`src/rtl/ps2_packet_sequencer.sv`:
```
// PS/2 mouse frame receiver and 3-byte packet sequencer with a bounded click counter.
// Define PS2_PARITY_CHECK_EN to reject frames whose odd parity does not hold.
module ps2_packet_sequencer #(
  parameter int unsigned COUNT_MAX = 9999
) (
  input  logic        Mouse_Clk,
  input  logic        reset,
  input  logic        Mouse_Data,
  output logic        btn_left,
  output logic        btn_right,
  output logic        btn_middle,
  output logic [8:0]  dx,
  output logic [8:0]  dy,
  output logic        x_ovf,
  output logic        y_ovf,
  output logic        pkt_valid,
  output logic        frame_err,
  output logic [15:0] click_count
);

  localparam logic [15:0] CntMax = COUNT_MAX[15:0];

  typedef enum logic [1:0] {StIdle, StData, StParity, StStop} state_e;

  state_e      state_q;
  logic [2:0]  bit_cnt_q;
  logic [7:0]  shift_q;
  logic        par_ok_q;
  logic [1:0]  byte_idx_q;
  logic [6:0]  hdr_q;     // byte 0 without its always-one bit 3
  logic [7:0]  x_q;
  logic [2:0]  btn_q;     // {middle, right, left}, doubles as previous-button state
  logic [8:0]  dx_q, dy_q;
  logic        x_ovf_q, y_ovf_q;
  logic        pkt_valid_q, frame_err_q;
  logic [15:0] cnt_q, cnt_d;
  logic        left_press, right_press;

  always_comb begin
    left_press  = hdr_q[0] & ~btn_q[0];
    right_press = hdr_q[1] & ~btn_q[1];
    cnt_d       = cnt_q;
    if (left_press && !right_press && cnt_q < CntMax) begin
      cnt_d = cnt_q + 16'd1;
    end else if (right_press && !left_press && cnt_q != 16'd0) begin
      cnt_d = cnt_q - 16'd1;
    end
  end

  always_ff @(negedge Mouse_Clk or posedge reset) begin
    if (reset) begin
      state_q     <= StIdle;
      bit_cnt_q   <= 3'd0;
      shift_q     <= 8'd0;
      par_ok_q    <= 1'b0;
      byte_idx_q  <= 2'd0;
      hdr_q       <= 7'd0;
      x_q         <= 8'd0;
      btn_q       <= 3'd0;
      dx_q        <= 9'd0;
      dy_q        <= 9'd0;
      x_ovf_q     <= 1'b0;
      y_ovf_q     <= 1'b0;
      pkt_valid_q <= 1'b0;
      frame_err_q <= 1'b0;
      cnt_q       <= 16'd0;
    end else begin
      unique case (state_q)
        StIdle: begin
          if (!Mouse_Data) begin
            state_q     <= StData;
            bit_cnt_q   <= 3'd0;
            pkt_valid_q <= 1'b0;
          end
        end
        StData: begin
          shift_q[bit_cnt_q] <= Mouse_Data;
          bit_cnt_q          <= bit_cnt_q + 3'd1;
          if (bit_cnt_q == 3'd7) state_q <= StParity;
        end
        StParity: begin
`ifdef PS2_PARITY_CHECK_EN
          par_ok_q <= ^{shift_q, Mouse_Data};
`else
          par_ok_q <= 1'b1;
`endif
          state_q <= StStop;
        end
        StStop: begin
          state_q <= StIdle;
          if (Mouse_Data && par_ok_q) begin
            unique case (byte_idx_q)
              2'd0: begin
                // Header without bit 3 set means we are out of sync; drop silently.
                if (shift_q[3]) begin
                  hdr_q      <= {shift_q[7:4], shift_q[2:0]};
                  byte_idx_q <= 2'd1;
                end
              end
              2'd1: begin
                x_q        <= shift_q;
                byte_idx_q <= 2'd2;
              end
              default: begin
                btn_q       <= hdr_q[2:0];
                dx_q        <= {hdr_q[3], x_q};
                dy_q        <= {hdr_q[4], shift_q};
                x_ovf_q     <= hdr_q[5];
                y_ovf_q     <= hdr_q[6];
                pkt_valid_q <= 1'b1;
                frame_err_q <= 1'b0;
                cnt_q       <= cnt_d;
                byte_idx_q  <= 2'd0;
              end
            endcase
          end else begin
            frame_err_q <= 1'b1;
            byte_idx_q  <= 2'd0;
          end
        end
        default: state_q <= StIdle;
      endcase
    end
  end

  assign btn_left    = btn_q[0];
  assign btn_right   = btn_q[1];
  assign btn_middle  = btn_q[2];
  assign dx          = dx_q;
  assign dy          = dy_q;
  assign x_ovf       = x_ovf_q;
  assign y_ovf       = y_ovf_q;
  assign pkt_valid   = pkt_valid_q;
  assign frame_err   = frame_err_q;
  assign click_count = cnt_q;

endmodule

```
`config.mk`:
```
export PLATFORM = asap7
export DESIGN_NAME = ps2_packet_sequencer
export DESIGN_NICKNAME = d
export VERILOG_FILES = /design/src/rtl/ps2_packet_sequencer.sv
export SDC_FILE = /design/constraint.sdc
export NUM_CORES = 1
export LEC_CHECK = 0
export BUFFER_PORTS_ARGS = -buffer_cell BUFx2_ASAP7_75t_R
export CAP_MARGIN = 20
export CORE_ASPECT_RATIO = 0.6
export CORE_MARGIN = 2
export CORE_UTILIZATION = 59
export CORNER = TC
export DETAILED_ROUTE_END_ITERATION = 6
export PLACE_DENSITY = 0.81
export SLEW_MARGIN = 20
export SYNTH_ARGS = -nofsm -noshare
export SYNTH_HDL_FRONTEND = slang
export SYNTH_SLANG_ARGS = --single-unit
```
`constraint.sdc`:
```
# times in ps, capacitances in fF
create_clock -name Mouse_Clk -period 580 [get_ports Mouse_Clk]
set_input_delay 29 -clock Mouse_Clk [delete_from_list [all_inputs] [get_ports Mouse_Clk]]
set_output_delay 29 -clock Mouse_Clk [all_outputs]
set_load 3 [all_outputs]
```
Word level (Yosys, flattened, before mapping)
Index checks and enable logic that the tools add are counted.
{"block": "word_totals", "ff_bits": 72, "word_cells": 80}
{"block": "classes", "reduce_logical": 24, "n_eq_ne": 11, "add_sub_neg": 3, "n_mux": 19, "order_cmp": 3, "bitwise": 5}
{"operator": "16-bit 2-to-1 mux", "count": 2}
{"operator": "16-bit by 1-bit adder with 16-bit output (second input constant)", "count": 1}
{"operator": "16-bit by 14-bit < comparator with 1-bit output (second input constant)", "count": 1}
{"operator": "16-bit nonzero test", "count": 1}
{"operator": "16-bit by 1-bit subtractor with 16-bit output (second input constant)", "count": 1}
{"operator": "4-bit AND reduction", "count": 3}
{"operator": "2-bit inequality test (second input constant)", "count": 5}
{"operator": "8-bit bitwise mux", "count": 1}
{"operator": "2-bit 2-to-1 mux", "count": 4}
{"operator": "2-bit one-hot mux with 4 select lines", "count": 1}
{"operator": "2-bit AND reduction", "count": 4}
{"operator": "1-bit logical AND", "count": 6}
{"operator": "1-bit 2-to-1 mux", "count": 6}
{"operator": "3-bit one-hot mux with 2 select lines", "count": 1}
{"operator": "3-bit AND reduction", "count": 2}
{"operator": "2-bit nonzero test", "count": 3}
{"operator": "2-bit by 1-bit equality test with 1-bit output (second input constant)", "count": 2}
{"operator": "2-bit equality test (second input constant)", "count": 2}
{"operator": "2-bit zero test", "count": 2}
{"operator": "3-bit by 4-bit < comparator with 1-bit output (second input constant)", "count": 1}
{"operator": "2-bit one-hot mux with 2 select lines", "count": 1}
{"operator": "3-bit by 1-bit adder with 3-bit output (second input constant)", "count": 1}
{"operator": "1-bit demux with 3-bit select", "count": 1}
{"operator": "3-bit equality test (second input constant)", "count": 1}
{"operator": "8 further kinds", "count": 12}

Longest topological paths before layout
Gate-level depths: netlist (run 1).
{"block": "depth", "word_depth": 7, "ltp_mapped": 15}

==> metrics.cfg, run 1 <==
[logic_synthesis]
seq_area_frac_synth=0.480
ys_types=35
synth_seq_cells=72
synth_top_cells_by_count=DFFASRHQNx1 (72), INVx1 (61), OA21x2 (40)
netlist_area_um2=56.9
syn_inst=395
async_reset_ff_frac=1.00
synth.area.top_cells=DFFASRHQNx1 (48%), OA21x2 (7.2%), NAND2x1 (5.8%)
ys.flop_type=DFFASRHQNx1
post-synth-top-count-cell=DFFASRHQNx1
yosys.area.top_type=DFFASRHQNx1
avgSynthCellArea_um2=0.144
synth_top_area_frac=0.480
ys_warn_count=1

[drt]
remaining_drc_errors=0
dr.pass1.iters=4
vias=4325
drtIter0Drc=114
post_drt_via_cell_ratio=6.77
ant_nets=0
wl_mm=1.18
wl_per_cell_um=1.85

[finish]
drive_above_1_share=0.284
fin_cells=639
utilization=0.764
antenna_cells=0
nets=584
synthToLayoutAreaGrowth_pct=23.2

[timing]
rsz0062_at_grt=no
holdWs_ps=59.8
finalSetupViolations=0
slew_viol_final=0
slew_headroom=0.644
hold_viol=0
tightest_slew_ps=114
skew_ps=7.00
finalSetupTns_ps=0

[clock_tree]
cts_tree=built
post_cts_resized=0
cts_setup_buffers=0
clkLatencyLatePin_ps=82
cts_made_buffers=9
h-tree-depth=3
cts_hold_buf=0
clock-sinks=72
clk_pin_slew_worst_paths_ps=13
clockBufferDepth=2
clockRootBuffer=BUFx4

[die]
rows=27
start_util=0.620
core-area_um2=91.7
dieArea_um2=194
die_x_um=16.7
io_pins=44
die_h_um=11.6

[place]
gp_congestion=0.614
placed_cells=552
hpwl_um=862
port_buffers=43

[pwr]
peakVddDrop_uv=3060
p_leak_nw=56.6
powerDensity_mw_per_mm2=8420

[setup_path]
critPathBufInv=2
critical_path_required_ps=551
cp_cell_sequence=INVx1 -> BUFx2
cpPeakStageDelay_ps=87
criticalPathCategory=flop to output pin
cp-start-kind=flop
crit_slowest_cell=DFFASRHQNx1
end_kind=output pin
cp_max_fo=10
arrival_ps=514
critPathTopFamily=flip-flops

[global_routing]
grt_pass1_wl_mm=1.93
global_route.usage.total=0.0756
grt_remaining_overflow=0
grt_max_degree=51
first_global_vias=4041

[hold_path]
hold_path_class=flop to flop

[flow_run]
max_cap_violations=0

[status]
status=finished clean

worst register-to-register path, stage by stage, from the launching register on:
cell	delay [ps]
DFFASRHQNx1	90
NAND2x1	17
OR5x1	52
AO21x2	34
AND2x4	35
INVx3	34
FAx1	37
OR2x2	37
OR3x1	35
OR5x1	54
AOI21x1	17
OA211x2	29
XNOR2x2	34
worst paths after layout:
check,startpoint,to,slack [ps],cells past startpoint
max in group asynchronous,reset,click_count[6]$_DFFE_NP0P_,209,3
min in group asynchronous,reset,y_ovf$_DFFE_NP0P_,258,2
worst min register to register,x_q[6]$_DFFE_NP0P_,x_q[6]$_DFFE_NP0P_,60,1
worst max register to register,click_count[11]$_DFFE_NP0P_,click_count[10]$_DFFE_NP0P_,67,12
worst min-delay path,x_q[6]$_DFFE_NP0P_,x_q[6]$_DFFE_NP0P_,60,1
worst max-delay path,click_count[8]$_DFFE_NP0P_,click_count[8],37,2
final cells by class:
cell class | instances | area [um2]
sequential | 72 | 27.3
multi-input combinational | 236 | 24.6
fill | 469 | 21.6
timing repair buffer | 56 | 4.45
clock inverter | 75 | 3.65
tie | 72 | 3.15
inverter | 61 | 2.73
clock buffer | 13 | 2.67
tap | 54 | 1.57
sequential cells by signal, indices dropped and copies added, names as in the netlist, 3 cells and up:
register,flops
click_count,16
dx,9
dy,9
shift_q,8
x_q,8
hdr_q,7
bit_cnt_q,3
btn_q,3
where the power goes:
part           total, W  switching (W)  internal (W)
clock          0.000222       0.000102      0.000121
combinational  0.000151      0.0000813     0.0000701
sequential     0.000216      0.0000423      0.000174
total          0.000590       0.000225      0.000365
routing by layer:
layer | routed length, um | share of wire | GRT usage | up-vias
M1 | - | - | - | 1604
M4 | 190 | 0.16 | 0.0421 | 59
M7 | 0 | 0 | 0 | -
M6 | 0 | 0 | 0 | 0
M5 | 34 | 0.029 | 0.0233 | 2
M3 | 512 | 0.43 | 0.132 | 408
M2 | 444 | 0.38 | 0.176 | 2252
placed cells by master, fill, tap and decap left out, types with 15 or more instances in the layout:
cell | netlist | layout
AND2x2 | 23 | 23
INVx1 | 61 | 130
OA21x2 | 40 | 40
BUFx2 | 17 | 43
AOI21x1 | 15 | 15
NAND2x1 | 38 | 38
OR3x1 | 16 | 16
DFFASRHQNx1 | 72 | 72
TIEHIx1 | 1 | 72
per-stage QoR:
| stage | cell area, um2 | setup WS, ps | total power (W) |
|---|---|---|---|
| final | 70.1 | 37.2 | 0.000590 |
| after global routing | 70.1 | 28.9 | 0.000614 |
| after CTS | 70.1 | 38.2 | 0.000590 |
| after detailed placement | 63.8 | 7.91 | 0.000397 |
| after global placement | 63.8 | 15.2 | 0.000393 |
| after floorplan | 60.0 | 2.48 | 0.000368 |
cell families after synthesis:
| group | Yosys count | share of synthesized area |
|---|---|---|
| XOR/XNOR | 15 | 0.0428 |
| flip-flops | 72 | 0.480 |
| other | 1 | 0.000769 |
| AO/OA/AOI/OAI | 92 | 0.176 |
| adder cells (fa/ha/maj) | 1 | 0.00359 |
| buffers and inverters | 86 | 0.0869 |
| AND/OR/NAND/NOR | 128 | 0.210 |
Note: power is estimated with default switching activity, not from simulation.
==> run 2: changes to the inputs <==
- ABC_CLOCK_PERIOD_IN_PS: unset -> 580
- CORE_UTILIZATION: 59 -> 55
- PLACE_DENSITY: 0.81 -> 0.77
==> run 2 against run 1 <==
Compared with the run above:
- flip-flop and latch count did not move
- cell count up 0.47%
- clock skew fell by 1.5 ps
- die area grew 5.1%
==> metrics.cfg, run 2 (same netlist as run 1, synthesis figures left out) <==
[die]
core-area_um2=98.8  ; +7.7%
start_util=0.576  ; -0.0444
io_pins=44  ; unchanged
rows=28  ; +3.7%
die_h_um=11.9  ; +2.3%
die_x_um=17.1  ; +2.7%
dieArea_um2=203  ; +5.1%

[drt]
remaining_drc_errors=0  ; unchanged
dr.pass1.iters=4  ; unchanged
ant_nets=0  ; unchanged
drtIter0Drc=160  ; +40%
wl_per_cell_um=1.82  ; -1.5%
wl_m3_um=483  ; -5.7%
post_drt_via_cell_ratio=6.69  ; -1.2%
wl_mm=1.17  ; -1.0%
dr_wl_m4_um=162  ; -15%
m2_length_um=487  ; +9.7%
vias=4293  ; -0.74%

[clock_tree]
clock-sinks=72  ; unchanged
clkLatencyLatePin_ps=80  ; -2 ps
clockBufferDepth=2  ; unchanged
cts_setup_buffers=0  ; unchanged
h-tree-depth=3  ; unchanged
cts_made_buffers=9  ; unchanged
cts_tree=built
cts_hold_buf=0  ; unchanged
post_cts_resized=0  ; unchanged
clk_pin_slew_worst_paths_ps=12  ; about the same
clockRootBuffer=BUFx4

[timing]
finalSetupViolations=0  ; unchanged
fin_ws_ps=37.1  ; -0.0447 ps
skew_ps=5.51  ; -1.49 ps
slew_viol_final=0  ; unchanged
hold_viol=0  ; unchanged
slew_headroom=0.584  ; -0.0597
finalSetupTns_ps=0  ; unchanged
holdWs_ps=59.8  ; -0.0140 ps
tightest_slew_ps=133  ; +19.1 ps
rsz0062_at_grt=no

[setup_path]
r2r_start=click_count[11]$_DFFE_NP0P_
cp-start-kind=flop
cp_max_fo=10  ; unchanged
arrival_ps=514  ; about the same
criticalPathCategory=flop to output pin
r2r_end=click_count[10]$_DFFE_NP0P_
end_kind=output pin
critical_path_required_ps=551  ; about the same
r2r_setup_slack_ps=71  ; +4 ps
r2r_cells=13  ; +1

[pwr]
powerDensity_mw_per_mm2=7490  ; -11%
clockPowerShare=0.284  ; -0.093
power_frac_comb=0.296  ; +0.039
power_w=0.000514  ; -13%
p_leak_nw=54.0  ; -4.5%
peakVddDrop_uv=2150  ; -30%
sw_frac_of_total=0.421  ; +0.0396
p_int_w=0.000297  ; -19%
p_seq_frac=0.420  ; +0.053
p_sw_w=0.000216  ; -3.9%

[global_routing]
use_m3=0.114  ; -0.0175
grt_max_degree=33  ; -35%
first_global_vias=4059  ; +0.45%
grt_remaining_overflow=0  ; unchanged
m2_usage=0.169  ; -0.00707
globalRoutem4Util=0.0449  ; +0.00281
global_route.usage.total=0.0714  ; -0.00416
grt_pass1_wl_mm=1.88  ; -2.5%
grt_busiest_layer=M2

[finish]
layout_common_cells=INVx1 (132), DFFASRHQNx1 (72), TIEHIx1 (72)
seq_area_um2=27.3  ; unchanged
antenna_cells=0  ; unchanged
drive_above_1_share=0.282  ; -0.00219
synthToLayoutAreaGrowth_pct=20.5
final_common_cell=INVx1
multi_input_area_um2=24.6  ; unchanged
nets=586  ; +0.34%
largest_reg_flops=16  ; unchanged
fin_cells=642  ; +0.47%
n_fill_cell=543  ; +16%

[hold_path]
hold_path_class=flop to flop
min_to=x_q[1]$_DFFE_NP0P_
min_path_cells=1  ; unchanged
min_from=x_q[1]$_DFFE_NP0P_

[flow_run]
max_cap_violations=0  ; unchanged

[place]
gp_congestion=0.595  ; -3.1%
port_buffers=43  ; unchanged
placed_cells=556  ; +0.72%
dp_slack_ps=19.2  ; +11.3 ps
hpwl_um=879  ; +1.9%

[status]
status=finished clean

[run 2: power groups by stage]
stage / clock [W] / combinational (W) / sequential (W)
after global placement: 0.0000286 / 0.000149 / 0.000216
after detailed placement: 0.0000286 / 0.000152 / 0.000217
after CTS: 0.000146 / 0.000153 / 0.000215
after floorplan: 0.0000286 / 0.000134 / 0.000205
after global routing: 0.000158 / 0.000160 / 0.000218
final: 0.000146 / 0.000152 / 0.000216
[run 2: through the flow]
stage               area [um2]  utilization
finish                    68.6        0.694
global route              68.6        0.694
CTS                       68.6        0.694
detailed placement        64.1        0.649
global placement          64.1        0.649
floorplan                 60.0            -
[run 2: critical path: stages, from the launching register on]
cell	delay [ps]
DFFASRHQNx1	87
INVx1	28
BUFx2	30
[run 2: worst max-delay path by stage]
stage                                          start                     endpoint  cells after the start
after floorplan                           Mouse_Data  click_count[14]$_DFFE_NP0P_                      9
after global placement                    Mouse_Data  click_count[14]$_DFFE_NP0P_                      8
after detailed placement                  Mouse_Data  click_count[14]$_DFFE_NP0P_                      8
after CTS                 click_count[8]$_DFFE_NP0P_               click_count[8]                      2
after global routing      click_count[8]$_DFFE_NP0P_               click_count[8]                      2
final                     click_count[8]$_DFFE_NP0P_               click_count[8]                      2
[run 2: layout make-up]
| cell class | instances | area share |
|---|---|---|
| clock buffer | 9 | 0.0134 |
| inverter | 61 | 0.0398 |
| multi-input combinational | 236 | 0.359 |
| sequential | 72 | 0.398 |
| tap | 56 | 0.0238 |
| clock inverter | 78 | 0.0519 |
| timing repair buffer | 58 | 0.0683 |
| tie | 72 | 0.0459 |
[run 2: routing by layer]
layer	share of wire	vias to the layer above
M2	0.42	2291
M4	0.14	54
M6	0	0
M7	0	-
M5	0.031	0
M1	-	1608
M3	0.41	340
